$ cat src/rtl/key_event_gen_pkg.sv
// Shared definitions for the push-button event generator:
// repeat FSM state encodings, 50 MHz default timing and width helpers.
package key_event_gen_pkg;

    // Per-key repeat FSM states
    typedef enum logic [1:0] {
        IDLE   = 2'd0,
        WAIT   = 2'd1,
        REPEAT = 2'd2
    } rep_state_e;

    // Default timing for a 50 MHz CLOCK_50
    localparam int DEF_N_KEYS              = 3;
    localparam int DEF_DEBOUNCE_CYCLES     = 500_000;
    localparam int DEF_REPEAT_DELAY_CYCLES = 25_000_000;
    localparam int DEF_REPEAT_RATE_CYCLES  = 5_000_000;

    // Counter width able to hold 0..n-1, never narrower than one bit
    function automatic int cnt_width(input int n);
        return (n > 1) ? $clog2(n) : 1;
    endfunction

    function automatic int max2(input int a, input int b);
        return (a > b) ? a : b;
    endfunction

endpackage

$ cat src/rtl/key_debounce.sv
// One push-button: 2-flop synchronizer plus debounce counter.
// Ports: clk, rst (async, active-high), key_n (raw, active-low),
//        level (debounced, 1 = pressed).
module key_debounce
    import key_event_gen_pkg::*;
#(
    parameter int DEBOUNCE_CYCLES = DEF_DEBOUNCE_CYCLES
) (
    input  logic clk,
    input  logic rst,
    input  logic key_n,
    output logic level
);

    localparam int CW = cnt_width(DEBOUNCE_CYCLES);
    localparam logic [CW-1:0] LAST = CW'(DEBOUNCE_CYCLES - 1);

    logic          sync_a;
    logic          sync_b;
    logic          synced;
    logic          stable;
    logic [CW-1:0] count;

    // Synchronizer presets to the released (high) level
    always_ff @(posedge clk or posedge rst) begin
        if (rst) begin
            sync_a <= 1'b1;
            sync_b <= 1'b1;
        end else begin
            sync_a <= key_n;
            sync_b <= sync_a;
        end
    end

    assign synced = ~sync_b;

    // Any return to the current stable level restarts the count,
    // so a glitch shorter than DEBOUNCE_CYCLES leaves no trace.
    always_ff @(posedge clk or posedge rst) begin
        if (rst) begin
            stable <= 1'b0;
            count  <= '0;
        end else if (synced == stable) begin
            count  <= '0;
        end else if (count == LAST) begin
            stable <= synced;
            count  <= '0;
        end else begin
            count  <= count + 1'b1;
        end
    end

    assign level = stable;

endmodule

$ cat src/rtl/key_event_gen.sv
// Converts raw active-low KEY levels into debounced level, press and
// release strobes, and auto-repeating step strobes, one lane per key.
// Ports: CLOCK_50, reset (async, active-high), key_n[N_KEYS] raw keys;
//        held, press_pulse, release_pulse, step_pulse, long_press.
module key_event_gen
    import key_event_gen_pkg::*;
#(
    parameter int N_KEYS              = DEF_N_KEYS,
    parameter int DEBOUNCE_CYCLES     = DEF_DEBOUNCE_CYCLES,
    parameter int REPEAT_DELAY_CYCLES = DEF_REPEAT_DELAY_CYCLES,
    parameter int REPEAT_RATE_CYCLES  = DEF_REPEAT_RATE_CYCLES
) (
    input  logic              CLOCK_50,
    input  logic              reset,
    input  logic [N_KEYS-1:0] key_n,
    output logic [N_KEYS-1:0] held,
    output logic [N_KEYS-1:0] press_pulse,
    output logic [N_KEYS-1:0] release_pulse,
    output logic [N_KEYS-1:0] step_pulse,
    output logic [N_KEYS-1:0] long_press
);

    localparam int RW = cnt_width(
        max2(REPEAT_DELAY_CYCLES, REPEAT_RATE_CYCLES) + 1);
    localparam logic [RW-1:0] DELAY_LAST = RW'(REPEAT_DELAY_CYCLES - 1);
    localparam logic [RW-1:0] RATE_LAST  = RW'(REPEAT_RATE_CYCLES - 1);

    for (genvar i = 0; i < N_KEYS; i++) begin : g_key

        logic          level;
        rep_state_e    state;
        rep_state_e    state_nxt;
        logic [RW-1:0] cnt;
        logic [RW-1:0] cnt_nxt;
        logic          press_nxt;
        logic          release_nxt;
        logic          step_nxt;
        logic          long_nxt;
        logic          press_q;
        logic          release_q;
        logic          step_q;
        logic          long_q;

        key_debounce #(
            .DEBOUNCE_CYCLES(DEBOUNCE_CYCLES)
        ) u_db (
            .clk  (CLOCK_50),
            .rst  (reset),
            .key_n(key_n[i]),
            .level(level)
        );

        // State register
        always_ff @(posedge CLOCK_50 or posedge reset) begin
            if (reset) begin
                state <= IDLE;
                cnt   <= '0;
            end else begin
                state <= state_nxt;
                cnt   <= cnt_nxt;
            end
        end

        // Next state; counter clears on every state change and
        // wraps on each repeat step, so it can never overflow.
        always_comb begin
            state_nxt = state;
            cnt_nxt   = cnt;
            unique case (state)
                IDLE: begin
                    cnt_nxt = '0;
                    if (level) begin
                        state_nxt = WAIT;
                    end
                end
                WAIT: begin
                    if (!level) begin
                        state_nxt = IDLE;
                        cnt_nxt   = '0;
                    end else if (cnt == DELAY_LAST) begin
                        state_nxt = REPEAT;
                        cnt_nxt   = '0;
                    end else begin
                        cnt_nxt = cnt + 1'b1;
                    end
                end
                REPEAT: begin
                    if (!level) begin
                        state_nxt = IDLE;
                        cnt_nxt   = '0;
                    end else if (cnt == RATE_LAST) begin
                        cnt_nxt = '0;
                    end else begin
                        cnt_nxt = cnt + 1'b1;
                    end
                end
                default: begin
                    state_nxt = IDLE;
                    cnt_nxt   = '0;
                end
            endcase
        end

        // Outputs decoded from the transition being taken; a release
        // masks any step that would otherwise be due this cycle.
        always_comb begin
            press_nxt   = (state == IDLE) && level;
            release_nxt = (state != IDLE) && !level;
            long_nxt    = (state == WAIT) && level
                          && (cnt == DELAY_LAST);
            step_nxt    = press_nxt || long_nxt
                          || ((state == REPEAT) && level
                              && (cnt == RATE_LAST));
        end

        // Registered strobes
        always_ff @(posedge CLOCK_50 or posedge reset) begin
            if (reset) begin
                press_q   <= 1'b0;
                release_q <= 1'b0;
                step_q    <= 1'b0;
                long_q    <= 1'b0;
            end else begin
                press_q   <= press_nxt;
                release_q <= release_nxt;
                step_q    <= step_nxt;
                long_q    <= long_nxt;
            end
        end

        assign held[i]          = level;
        assign press_pulse[i]   = press_q;
        assign release_pulse[i] = release_q;
        assign step_pulse[i]    = step_q;
        assign long_press[i]    = long_q;

    end

endmodule
$ cat config.mk
export PLATFORM = ihp-sg13g2
export DESIGN_NAME = key_event_gen
export DESIGN_NICKNAME = d
export VERILOG_FILES = /design/src/rtl/key_event_gen_pkg.sv /design/src/rtl/key_debounce.sv /design/src/rtl/key_event_gen.sv
export SDC_FILE = /design/constraint.sdc
export NUM_CORES = 1
export LEC_CHECK = 0
export BUFFER_PORTS_ARGS = -buffer_cell sg13g2_buf_4
export CORE_ASPECT_RATIO = 1.5
export CORE_MARGIN = 20
export CORE_UTILIZATION = 37
export DETAILED_ROUTE_END_ITERATION = 8
export GPL_TIMING_DRIVEN = 0
export SYNTH_ARGS = -nofsm -noshare
export SYNTH_HDL_FRONTEND = slang
export SYNTH_SLANG_ARGS = --single-unit
$ cat constraint.sdc
create_clock -name CLOCK_50 -period 3.9 [get_ports CLOCK_50]
set_input_delay 0.195 -clock CLOCK_50 [delete_from_list [all_inputs] [get_ports CLOCK_50]]
set_output_delay 0.195 -clock CLOCK_50 [all_outputs]
set_load 0.02 [all_outputs]
# [Word-level counts from Yosys, hierarchy flattened]
# Index checks and enable logic that the tools add are counted.
[classes] reduce_logical=39 bitwise_logic=6 add_sub_neg=6 n_eq_ne=27 muxes=36
[op_table] cell="$mux W25" n=12
[op_table] cell="$pmux W25 S2" n=3
[op_table] cell="$mux W19" n=6
[op_table] cell="$add A25 B1 Y25 const B" n=3
[op_table] cell="$eq A25 B23 Y1 const B" n=3
[op_table] cell="$eq A25 B25 Y1 const B" n=3
[op_table] cell="$add A19 B1 Y19 const B" n=3
[op_table] cell="$eq A19 B19 Y1 const B" n=3
[op_table] cell="$mux W2" n=12
[op_table] cell="$logic_and A1 B1 Y1" n=18
[op_table] cell="$pmux W2 S3" n=3
[op_table] cell="$ne A3 B3 Y1 const B" n=3
[op_table] cell="$reduce_and A3 Y1" n=3
[op_table] cell="$eq A2 B1 Y1 const B" n=3
[op_table] cell="$eq A2 B2 Y1 const B" n=3
[op_table] cell="$logic_not A2 Y1" n=3
[op_table] cell="$logic_or A1 B1 Y1" n=6
[op_table] cell="$ne A2 B1 Y1 const B" n=3
[op_table] cell="$ne A2 B2 Y1 const B" n=3
[op_table] cell="$not A1 Y1" n=6
[op_table] cell="$reduce_and A2 Y1" n=3
[op_table] cell="$reduce_bool A2 Y1" n=3
[op_table] cell="$eq A1 B1 Y1" n=3
[op_table] cell="$logic_not A1 Y1" n=3
[word_totals] ff_bits=159

# [Depth between registers and ports, before layout]
# Gate-level depths: netlist of the first run.
[depth] ltp_word=5 depth_mapped=8 ltp_nobuf=5

# [Cells and area by module]
# A second synthesis of the first run with hierarchy kept.
[unflattened] cells_unflattened=831 area_unflattened_um2=14455.2
[by_module_without_submodules] mod="key_event_gen" area_each_um2=8647.3 instances=1 seq_area_each_um2=4556.0 cells_each=510
[by_module_without_submodules] mod="key_debounce" area_each_um2=1936.0 instances=3 seq_area_each_um2=1077.8 cells_each=107

# [Worst setup path after synthesis of the first run]
# No wires, ideal clock.
[synth_timing] path_type="reg-to-reg" from="reg g_key[2].cnt[0]" to="reg g_key[2].cnt[17]" stages_incl_launch_ff=7 required_time_ps=3780 path_buffers=1 period_less_slack_ps=1229 setup_ps=120 t_arrival_ps=1109 setup_slack_ps=2671 path_cell_list="dfrbpq_1 > nand4_1 > nor4_2 > buf_8 > nand3_1 > xor2_1 > nor2_2"
[synth_between] elab_chain_len=4 elab_cells_between_ends=8 cone_classes="add/sub (1); eq/ne (2); mux (5)"
[synth_rtl] item="start, declared" line="key_event_gen.sv:33" text="logic [RW-1:0] cnt;"
[synth_rtl] item="start signal, assigned" line="key_event_gen.sv:60" text="cnt <= cnt_nxt;"
[synth_rtl] item="$add A25 B1 Y25, or another cell as far along" line="key_event_gen.sv:84, key_event_gen.sv:94"
[synth_rtl] item="$mux W25, on equally long branches" line="key_event_gen.sv:91, key_event_gen.sv:80"
[synth_rtl] item="$mux W25, on equally long branches" line="key_event_gen.sv:88, key_event_gen.sv:77"
[synth_rtl] item="$pmux W25 S2 (*)" line="key_event_gen.sv:69" text="unique case (state)"
[synth_rtl] item="net g_key[2].cnt_nxt[17]" line="key_event_gen.sv:34" text="logic [RW-1:0] cnt_nxt;"
# Mark *: on every way through the listed nets, which the timed path passes. The rest lies on a longest branch.
# A chain may end at the register's enable or synchronous reset.

# [Worst setup path after layout of the first run]
[layout_timing] from="reg g_key[2].cnt[1]" to="reg g_key[2].cnt[17]"
# Same word-level chain as after synthesis.

==> metrics.yaml, run 1 <==
outcome:
  status: "complete, but fails checks"
  violations: "fanout limit"
setup_path:
  cp-start-kind: "flip-flop"
  critPathRequiredTime_ns: 4.15
  crit_path_cell_trace: "nand4_1 > nor4_2 > buf_8 > buf_1 > nand3_1 > xor2_1 > nor2_2"
  critical_path_class: "flip-flop to flip-flop"
  crit_arrival_ns: 1.92
  rrSetupSlack_ns: 2.23
  max_stage_delay_ns: 0.37
  worst_setup_path_end_kind: "flip-flop"
  cp_max_fo: 8
  cp_slowest_cell: "nor4_2"
timing:
  final-hold-violation-count: 0
  slew_viol_final: 0
  rsz0062_at_grt: "no"
  skew_ns: 0.0125
  slew_headroom: 0.840
  max_freq_mhz: 598
  timing.final.crit_share: 0.429
  drv_fanout: 1
  min_period_ns: 1.67
  setup_viol: 0
  worstMarginPinSlew_ns: 0.402
yosys:
  yosysSeqAreaShare: 0.554
  synthFlopType: "dfrbpq_1"
  synth.top_cells.by_area: "dfrbpq_1, xor2_1, nor2_1"
  synth_top_area_share: 0.554
  syn_inst: 792
  synth_nets: 797
  ys_warn_count: 1
  synth.distinct_cells: 32
  yosys_register_bits: 159
  synth_area_leader_cell: "dfrbpq_1"
  synth_area_um2: 14100
  syn_avg_cell_area_um2: 17.7
layout:
  seq_area_um2: 7790
  reg_top3: "g_key.cnt (75), g_key.u_db.count (57), g_key.state (6)"
  top_register: "g_key.cnt"
  area_delta_synth_final_pct: 14.9
  multi_input_area_um2: 5670
  fill_cells: 2197
  largest_reg_flops: 75
  final_cell_area_um2: 16100
  drive_above_1_share: 0.106
  diodes: 0
  fin_nets: 906
die:
  die_h_um: 279
  boundaryPins: 20
  tap_cells: 0
  num_rows: 62
  dieArea_um2: 55500
  core_area_um2: 37200
  initial_core_util: 0.377
  die_w_um: 199
global_route:
  grt_max_degree: 17
  grt_first_pass_wirelength_mm: 34.4
  track_usage: 0.0516
  grt_pass1_vias: 5678
  antenna_found_initial: 0
  grt-ovfl-total: 0
drt:
  detail_route.vias_per_cell: 6.16
  drcViolationCount: 0
  wire_per_inst_um: 23.0
  drt-initial-drc-count: 167
  ant_nets: 0
  routed_wl_mm: 20.7
  drt_pass1_iterations: 4
  via_count: 5548
power:
  combPwrFrac: 0.012
  peakVddDrop_mv: 5.42
  power.internal_mw: 3.45
  powerDensity_nw_per_um2: 250
  switching_power_mw: 0.583
  seqPwrFrac: 0.552
  leakagePower_nw: 1410
  finalPower_mw: 4.03
  swShare: 0.145
  power.share.clock: 0.437
clock_tree:
  cts_root_buffer: "buf_8"
  htree_levels: 5
  clk_latency_ns: 0.37
  cts_tree: "done"
  clockBufferDepth: 3
  cts_sinks: 159
  cts_resized: 0
  path_clk_slew_ns: 0.03
  cts_buffers: 49
min_path:
  min_path_type: "flip-flop to flip-flop"
run:
  drv_cap: 0
place:
  placed_cell_area_um2: 14600
  post-dp-hpwl_mm: 14.6
  io_buffers: 19
  routabilityCongestion: 0.460
layer usage:
layer,wire [um],global-route usage
Metal4,207,0
Metal5,15,0
Metal2,12700,0.145
Metal3,7820,0.0697
per-stage QoR:
step           worst slack [ns]  std cells  TNS (ns)  utilization  hold slack, ns
3_5_place_dp               2.27        847         0        0.392           0.185
6_report                   2.23        900         0        0.434           0.190
5_1_grt                    2.09        900         0        0.434           0.188
4_1_cts                    2.25        900         0        0.434           0.192
3_3_place_gp             -0.293        811    -40.81        0.385           0.186
2_1_floorplan             0.791        792         0            -           0.184
power by group through the flow:
stage | Sequential [mW] | Clock (mW) | Combinational [mW]
after floorplan | 2.25 | 0 | 0.0264
after global placement | 2.26 | 0 | 0.0368
after detailed placement | 2.24 | 0 | 0.0462
after CTS | 2.22 | 1.78 | 0.0486
after global routing | 2.22 | 1.86 | 0.0531
final | 2.22 | 1.76 | 0.0471
what timing repair did:
action | 4_1_cts | 5_1_grt
hold buffers | 3 | 0
setup buffers | 0 | 0
hold endpoints to repair | 3 | 0
cell usage after synthesis, drive strengths merged, types with 3 or more instances:
cell type	number
a21o	3
a21oi	14
a22oi	3
and2	14
and3	7
and4	3
buf	51
dfrbpq	159
inv	31
mux2	3
nand2	52
nand2b	15
nand3	42
nand4	45
nor2	155
nor2b	10
nor3	19
nor4	24
o21ai	5
or2	5
xnor2	41
xor2	86
layout by cell type (no fill, tap or decap), drive strengths merged:
| cell | instances |
|---|---|
| dfrbpq | 159 |
| nor2 | 155 |
| or4 | 2 |
| a21o | 3 |
| buf | 155 |
| xnor2 | 41 |
| or3 | 1 |
| nand2 | 52 |
| xor2 | 86 |
| mux2 | 3 |
| nand3b | 2 |
| nor4 | 24 |
| nand2b | 15 |
| nand3 | 42 |
| and3 | 7 |
| nor2b | 10 |
| or2 | 5 |
| and2 | 14 |
| inv | 32 |
| a22oi | 3 |
| nor3 | 19 |
| and4 | 3 |
| nand4 | 45 |
| dlygate4sd3 | 3 |
| a21oi | 14 |
| o21ai | 5 |
worst max-delay path, delay by kind of cell (launching register included):
| family | cells | cell delay, ns |
|---|---|---|
| flops | 1 | 0.22 |
| simple gates | 4 | 0.86 |
| buf+inv | 2 | 0.35 |
| xor+xnor | 1 | 0.13 |
area by class of cell:
| cell class | count | share of cell area |
|---|---|---|
| Clock inverter | 1 | 0.000337 |
| Inverter | 31 | 0.0104 |
| Buffer | 51 | 0.0262 |
| Clock buffer | 49 | 0.0931 |
| Timing Repair Buffer | 58 | 0.0363 |
| Sequential cell | 159 | 0.482 |
| Multi-Input combinational cell | 551 | 0.351 |
kinds of logic after synthesis:
group	after synthesis	share of synthesized area
muxes	3	0.00387
and+or+nand+nor	396	0.250
AOI/OAI and AO/OA	25	0.0185
buffers and inverters	82	0.0421
DFF	159	0.554
xor gates and xnor gates	127	0.131
final timing paths:
path | endpoint | cells after the start | from
max in group asynchronous | g_key[0].u_db.count[18]$_DFF_PP0_ | 6 | reset
hold reg to reg | g_key[1].u_db.sync_b$_DFF_PP1_ | 0 | g_key[1].u_db.sync_a$_DFF_PP1_
hold / removal | g_key[1].u_db.sync_b$_DFF_PP1_ | 0 | g_key[1].u_db.sync_a$_DFF_PP1_
min in group asynchronous | g_key[1].cnt[8]$_DFF_PP0_ | 4 | reset
setup reg to reg | g_key[2].cnt[17]$_DFF_PP0_ | 7 | g_key[2].cnt[1]$_DFF_PP0_
setup / recovery | g_key[2].cnt[17]$_DFF_PP0_ | 7 | g_key[2].cnt[1]$_DFF_PP0_
No activity file was read; power rests on OpenSTA's default activity.
==> run 2: changes to the inputs <==
--- a/config.mk
+++ b/config.mk
@@ -5,6 +5,7 @@
 export SDC_FILE = /design/constraint.sdc
 export NUM_CORES = 1
 export LEC_CHECK = 0
+export ABC_AREA = 1
 export BUFFER_PORTS_ARGS = -buffer_cell sg13g2_buf_4
 export CORE_ASPECT_RATIO = 1.5
 export CORE_MARGIN = 20
==> constraint.sdc (replaced) <==
create_clock -name CLOCK_50 -period 1.45 [get_ports CLOCK_50]
set_input_delay 0.0725 -clock CLOCK_50 [delete_from_list [all_inputs] [get_ports CLOCK_50]]
set_output_delay 0.0725 -clock CLOCK_50 [all_outputs]
set_load 0.02 [all_outputs]
==> run 2 against run 1 <==
Against the previous run: the flow finishes with violations (fanout limit, setup timing); critical path type unchanged; clock power increased to 2.7 times the previous value; first-iteration DRC count increased by 100%; clock skew decreased by 0.0074 ns; synthesized cell count increased by 6.8%; flip-flop and latch count unchanged; total power increased to 2.7 times the previous value; critical path depth increased by 8; synthesized area decreased by 4.6%; clock-buffer cell count increased by 4; register-to-register slack got worse by 2.5 ns.
==> metrics.yaml, run 2 <==
layout:
  top_register: "g_key.cnt"
  final_common_cell: "buf_1"
  fin_nets: 1184
  area_delta_synth_final_pct: 34.8
  layout_common_cells: "buf_1, dfrbpq_1, nor2_1"
  fill_cells: 1952
  final_cell_area_um2: 18100
  final_util: 0.514
  drive_above_1_share: 0.275
  finalNonFillerCells: 1182
  diodes: 0
  largest_reg_flops: 75
  reg_top3: "g_key.cnt (75), g_key.u_db.count (57), g_key.state (6)"
place:
  placed_cell_area_um2: 14000
  io_buffers: 19
  post-dp-hpwl_mm: 14.5
  routabilityCongestion: 0.482
  pre_cts_ws_ns: -0.484
  dp_cells: 899
timing:
  setup_viol: 45
  slew_headroom: 0.890
  worst_slack_ns: -0.230
  max_freq_mhz: 595
  timing.final.crit_share: 1.16
  slew_viol_final: 0
  setup_tns_ns: -4.54
  min_period_ns: 1.68
  worstMarginPinSlew_ns: 0.276
  final-hold-violation-count: 0
  drv_fanout: 1
  rsz0062_at_grt: "yes"
  skew_ns: 0.00507
setup_path:
  cp_max_fo: 4
  reg2reg_from: "g_key[1].cnt[0]$_DFF_PP0_"
  crit_path_end: "g_key[1].cnt[24]$_DFF_PP0_"
  worst_setup_path_end_kind: "flip-flop"
  reg2regPathDepth: 15
  crit_arrival_ns: 1.92
  timing.rr.end: "g_key[1].cnt[24]$_DFF_PP0_"
  crit_path_start: "g_key[1].cnt[0]$_DFF_PP0_"
  critPathRequiredTime_ns: 1.69
  rrSetupSlack_ns: -0.23
  critical_path_class: "flip-flop to flip-flop"
  cp-start-kind: "flip-flop"
yosys:
  synthTopCellsByCount: "nor2_1, dfrbpq_1, inv_1, nor3_1, nand2_1"
  synth_top_area_share: 0.581
  synth.top_cells.by_area: "dfrbpq_1, nor2_1, nor3_1"
  syn_avg_cell_area_um2: 15.8
  ys_warn_count: 1
  synth_nets: 851
  yosysSeqAreaShare: 0.581
  synth_area_leader_cell: "dfrbpq_1"
  syn_inst: 846
  synthFlopType: "dfrbpq_1"
  yosys_register_bits: 159
  synth.distinct_cells: 29
  synth_most_common_cell: "nor2_1"
  synth_area_um2: 13400
clock_tree:
  path_clk_slew_ns: 0.03
  cts_buffers: 49
  cts_sinks: 159
  clockBufferDepth: 3
  htree_levels: 5
  cts_tree: "done"
  cts_root_buffer: "buf_8"
  clk_latency_ns: 0.37
power:
  peakVddDrop_mv: 12.8
  swShare: 0.145
  seqPwrFrac: 0.549
  combPwrFrac: 0.012
  power.internal_mw: 9.30
  leakagePower_nw: 1180
  power.share.clock: 0.439
  switching_power_mw: 1.58
  powerDensity_nw_per_um2: 602
drt:
  routed_wl_mm: 24.5
  ant_nets: 0
  drt_pass1_iterations: 4
  drt-initial-drc-count: 336
  via_count: 6540
  wire_per_inst_um: 20.7
  drcViolationCount: 0
  detail_route.vias_per_cell: 5.53
die:
  tap_cells: 0
  initial_core_util: 0.381
  num_rows: 60
  die_h_um: 273
  dieArea_um2: 53400
  boundaryPins: 20
  core_area_um2: 35200
  die_w_um: 195
global_route:
  track_usage: 0.0634
  grt_pass1_vias: 6584
  grt_max_degree: 17
  grt-ovfl-total: 0
  grt_first_pass_wirelength_mm: 40.1
  antenna_found_initial: 1
outcome:
  status: "complete, but fails checks"
  violations: "fanout limit, setup timing"
run:
  drv_cap: 0
min_path:
  min_path_type: "flip-flop to flip-flop"
[run 2: cell families (layout without fill, tap and decap cells)]
| kind of cell | count (synthesis) | after routing | share of synthesized area |
|---|---|---|---|
| compound gates | 21 | 21 | 0.0145 |
| xor+xnor | 5 | 5 | 0.00542 |
| buf+inv | 160 | 496 | 0.0701 |
| simple gates | 498 | 498 | 0.325 |
| flops | 159 | 159 | 0.581 |
| mux | 3 | 3 | 0.00406 |
[run 2: area by class of cell]
cell class / count / area [um^2] / area share
clock inverters: 1 / 5.44 / 0.000301
plain buffers: 25 / 191 / 0.0105
clock buffers: 53 / 1530 / 0.0849
flip-flops and latches: 159 / 7810 / 0.433
repair buffers: 282 / 2430 / 0.134
inverters: 135 / 813 / 0.0450
multi-input cells: 527 / 5280 / 0.292
[run 2: layer usage]
layer   wire length [um]  global-route usage  up-vias
Metal5                43                   0        -
Metal1                 -                   -     3510
Metal4               916             0.00152        3
Metal3              8170              0.0751      135
Metal2             15400               0.192     2892
[run 2: power groups by stage]
stage / Clock (mW) / Sequential (mW) / Combinational [mW]
6_report: 4.77 / 5.97 / 0.135
5_1_grt: 5.03 / 5.97 / 0.152
4_1_cts: 4.83 / 5.97 / 0.134
3_5_place_dp: 0 / 6.02 / 0.119
3_3_place_gp: 0 / 6.03 / 0.0948
2_1_floorplan: 0 / 6.02 / 0.0656
[run 2: through the flow]
step	hold slack, ns	total power [mW]
final	0.189	10.9
after global routing	0.168	11.2
after CTS	0.162	10.9
after detailed placement	0.185	6.14
after global placement	0.185	6.12
after floorplan	0.123	6.09
[run 2: worst min-delay path by stage]
stage,start,end,depth (start not counted)
finish,g_key[2].u_db.sync_a$_DFF_PP1_,g_key[2].u_db.sync_b$_DFF_PP1_,0
global route,key_n[2],g_key[2].u_db.sync_a$_DFF_PP1_,3
CTS,key_n[2],g_key[2].u_db.sync_a$_DFF_PP1_,3
detailed placement,g_key[2].u_db.sync_a$_DFF_PP1_,g_key[2].u_db.sync_b$_DFF_PP1_,0
global placement,g_key[2].u_db.sync_a$_DFF_PP1_,g_key[2].u_db.sync_b$_DFF_PP1_,0
floorplan,key_n[0],g_key[0].u_db.sync_a$_DFF_PP1_,1
[run 2: critical path, stage by stage (launching register included)]
cell and delay, ns:
dfrbpq_2 0.18, nand2_2 0.06, nor2b_2 0.07, nand2_2 0.06, nor2b_2 0.08, nand2_2 0.08, nor2_2 0.08, nand2_2 0.08
nor2_2 0.07, nand3_1 0.13, nor3_2 0.14, nand3_1 0.10, buf_4 0.11, nor3_2 0.12, nand3_1 0.11, a21oi_1 0.08
[run 2: repair_timing]
item                                   4_1_cts  5_1_grt
setup endpoints to repair                   59       95
resized for setup                           71      101
hold buffers                                 3        0
endpoints found under the hold margin        3        0
pin swaps                                   62       86
setup buffers                              274       61
==> run 3: changes to the inputs <==
--- a/config.mk
+++ b/config.mk
@@ -9,7 +9,7 @@
 export BUFFER_PORTS_ARGS = -buffer_cell sg13g2_buf_4
 export CORE_ASPECT_RATIO = 1.5
 export CORE_MARGIN = 20
-export CORE_UTILIZATION = 37
+export CORE_UTILIZATION = 34
 export DETAILED_ROUTE_END_ITERATION = 8
 export GPL_TIMING_DRIVEN = 0
 export SYNTH_ARGS = -nofsm -noshare
==> run 3 against run 2 <==
Against the previous run: sequential share of layout area is 1.0 points lower; the flow still finishes with violations (fanout limit, setup timing); flip-flop and latch count stayed put; clock-buffer cell count stayed put; largest cell class unchanged; total power is 0.28% higher.
==> metrics.yaml, run 3 (synthesis results as in run 2) <==
global_route:
  track_usage: 0.0612
  antenna_found_initial: 0
  grt_first_pass_wirelength_mm: 42.5
  grt_max_degree: 17
  grt-ovfl-total: 0
  grt_pass1_vias: 6838
setup_path:
  critPathRequiredTime_ns: 1.70
  crit_path_cell_trace: "inv_8 > nor3_2 > nand4_1 > nor3_2 > nand4_1 > nor3_2 > nand3_1 > inv_2 > nand2_2 > nor3_2 > nor2_2 > nor2b_1"
  crit_family: "simple AND/OR/NAND/NOR gates"
  rrSetupSlack_ns: -0.25
  cp-start-kind: "flip-flop"
  worst_path_most_repeated_cell: "nor3_2"
  cp_max_fo: 3
  crit_arrival_ns: 1.94
  critical_path_class: "flip-flop to flip-flop"
  cp_num_buf_inv: 2
  worst_setup_path_end_kind: "flip-flop"
  max_stage_delay_ns: 0.21
  cp_slowest_cell: "dfrbpq_2"
die:
  num_rows: 63
  core_area_um2: 38500
  initial_core_util: 0.348
  die_w_um: 202
  tap_cells: 0
  die_h_um: 283
  dieArea_um2: 57200
  boundaryPins: 20
timing:
  rsz0062_at_grt: "yes"
  final-hold-violation-count: 0
  worst_slack_ns: -0.245
  max_freq_mhz: 590
  slew_headroom: 0.889
  hold_ws_ns: 0.192
  worstMarginPinSlew_ns: 0.277
  skew_ns: 0.00781
  slew_viol_final: 0
  min_period_ns: 1.70
  timing.final.crit_share: 1.17
  drv_fanout: 1
  setup_viol: 50
layout:
  finalNonFillerCells: 1207
  top_register: "g_key.cnt"
  fill_cells: 2187
  diodes: 0
  layout_common_cells: "buf_1, dfrbpq_1, nor2_1"
  reg_top3: "g_key.cnt (75), g_key.u_db.count (57), g_key.state (6)"
  final_common_cell: "buf_1"
  largest_reg_flops: 75
  drive_above_1_share: 0.293
  final_cell_area_um2: 18500
  area_delta_synth_final_pct: 38.0
  fin_nets: 1209
drt:
  route.layer.metal2.wl_mm: 16.3
  ant_nets: 0
  via_count: 6708
  drt_pass1_iterations: 4
  detail_route.vias_per_cell: 5.56
  dr_wl_metal4_mm: 1.00
  routed_wl_mm: 25.9
  drt-initial-drc-count: 278
  drcViolationCount: 0
  wire_per_inst_um: 21.4
  wl_metal3_mm: 8.55
place:
  io_buffers: 19
  dp_cells: 899
  routabilityCongestion: 0.458
  post-dp-hpwl_mm: 14.8
  placed_cell_area_um2: 14000
  pre_cts_ws_ns: -0.482
clock_tree:
  cts_buffers: 49
  cts_root_buffer: "buf_8"
  path_clk_slew_ns: 0.03
  cts_tree: "done"
  cts_sinks: 159
  htree_levels: 5
  clk_latency_ns: 0.37
  clockBufferDepth: 3
power:
  powerDensity_nw_per_um2: 590
  leakagePower_nw: 1370
  peakVddDrop_mv: 11.7
outcome:
  violations: "fanout limit, setup timing"
  status: "complete, but fails checks"
min_path:
  min_path_type: "flip-flop to flip-flop"
run:
  drv_cap: 0
==> run 3: cell count changes in the layout (fill, tap and decap cells not counted), sizes merged <==
cell	before	now
buf	357	382
==> run 3: worst paths after layout <==
path,startpoint,to,cells after the start
max,g_key[2].cnt[2]$_DFF_PP0_,g_key[2].cnt[21]$_DFF_PP0_,12
min,g_key[2].u_db.sync_a$_DFF_PP1_,g_key[2].u_db.sync_b$_DFF_PP1_,0
max reg2reg,g_key[2].cnt[2]$_DFF_PP0_,g_key[2].cnt[21]$_DFF_PP0_,12
min reg2reg,g_key[2].u_db.sync_a$_DFF_PP1_,g_key[2].u_db.sync_b$_DFF_PP1_,0
max in group asynchronous,reset,g_key[2].u_db.count[16]$_DFF_PP0_,6
min in group asynchronous,reset,g_key[2].u_db.count[1]$_DFF_PP0_,4
==> run 3: worst reg2reg max path, stage delays in order, from the launching register on <==
cell and delay [ns]:
dfrbpq_2 0.21, inv_8 0.03, nor3_2 0.11, nand4_1 0.19
nor3_2 0.13, nand4_1 0.19, nor3_2 0.13, nand3_1 0.17
inv_2 0.07, nand2_2 0.08, nor3_2 0.16, nor2_2 0.05
nor2b_1 0.05
==> run 3: timing repair <==
action / 4_1_cts / 5_1_grt
hold buffers: 3 / 0
cloned: 0 / 0
pin swaps: 67 / 78
setup buffers: 308 / 70
endpoints found under the hold margin: 3 / 0
resized for setup: 72 / 137
endpoints found under the setup margin: 60 / 105
==> run 3: through the flow <==
| stage | util | total power, mW | setup TNS [ns] |
|---|---|---|---|
| floorplan | - | 6.09 | -1.70 |
| finish | 0.480 | 10.9 | -6.44 |
| global placement | 0.357 | 6.12 | -10.40 |
| detailed placement | 0.364 | 6.14 | -12.26 |
| global route | 0.480 | 11.2 | -14.29 |
| CTS | 0.471 | 10.9 | -5.24 |
==> run 3: report_power, final <==
part | total [mW] | switching, mW | internal [mW]
sequential | 5.97 | 0.00839 | 5.96
combinational | 0.152 | 0.103 | 0.0488
clock | 4.79 | 1.49 | 3.30
==> run 3: final cells by class <==
| class | instances | area (um^2) | share of cell area |
|---|---|---|---|
| inverters | 135 | 824 | 0.0445 |
| clock inverters | 1 | 5.44 | 0.000294 |
| flip-flops and latches | 159 | 7810 | 0.422 |
| multi-input cells | 527 | 5380 | 0.291 |
| plain buffers | 25 | 191 | 0.0103 |
| clock buffers | 53 | 1530 | 0.0829 |
| repair buffers | 307 | 2750 | 0.149 |
==> run 3: routing by layer <==
layer | vias to the layer above | track usage | part of all wire
Metal1 | 3566 | - | -
Metal2 | 2992 | 0.184 | 0.63
Metal3 | 150 | 0.0718 | 0.33
Metal4 | 0 | 0.00231 | 0.039
Metal5 | - | 0 | 0
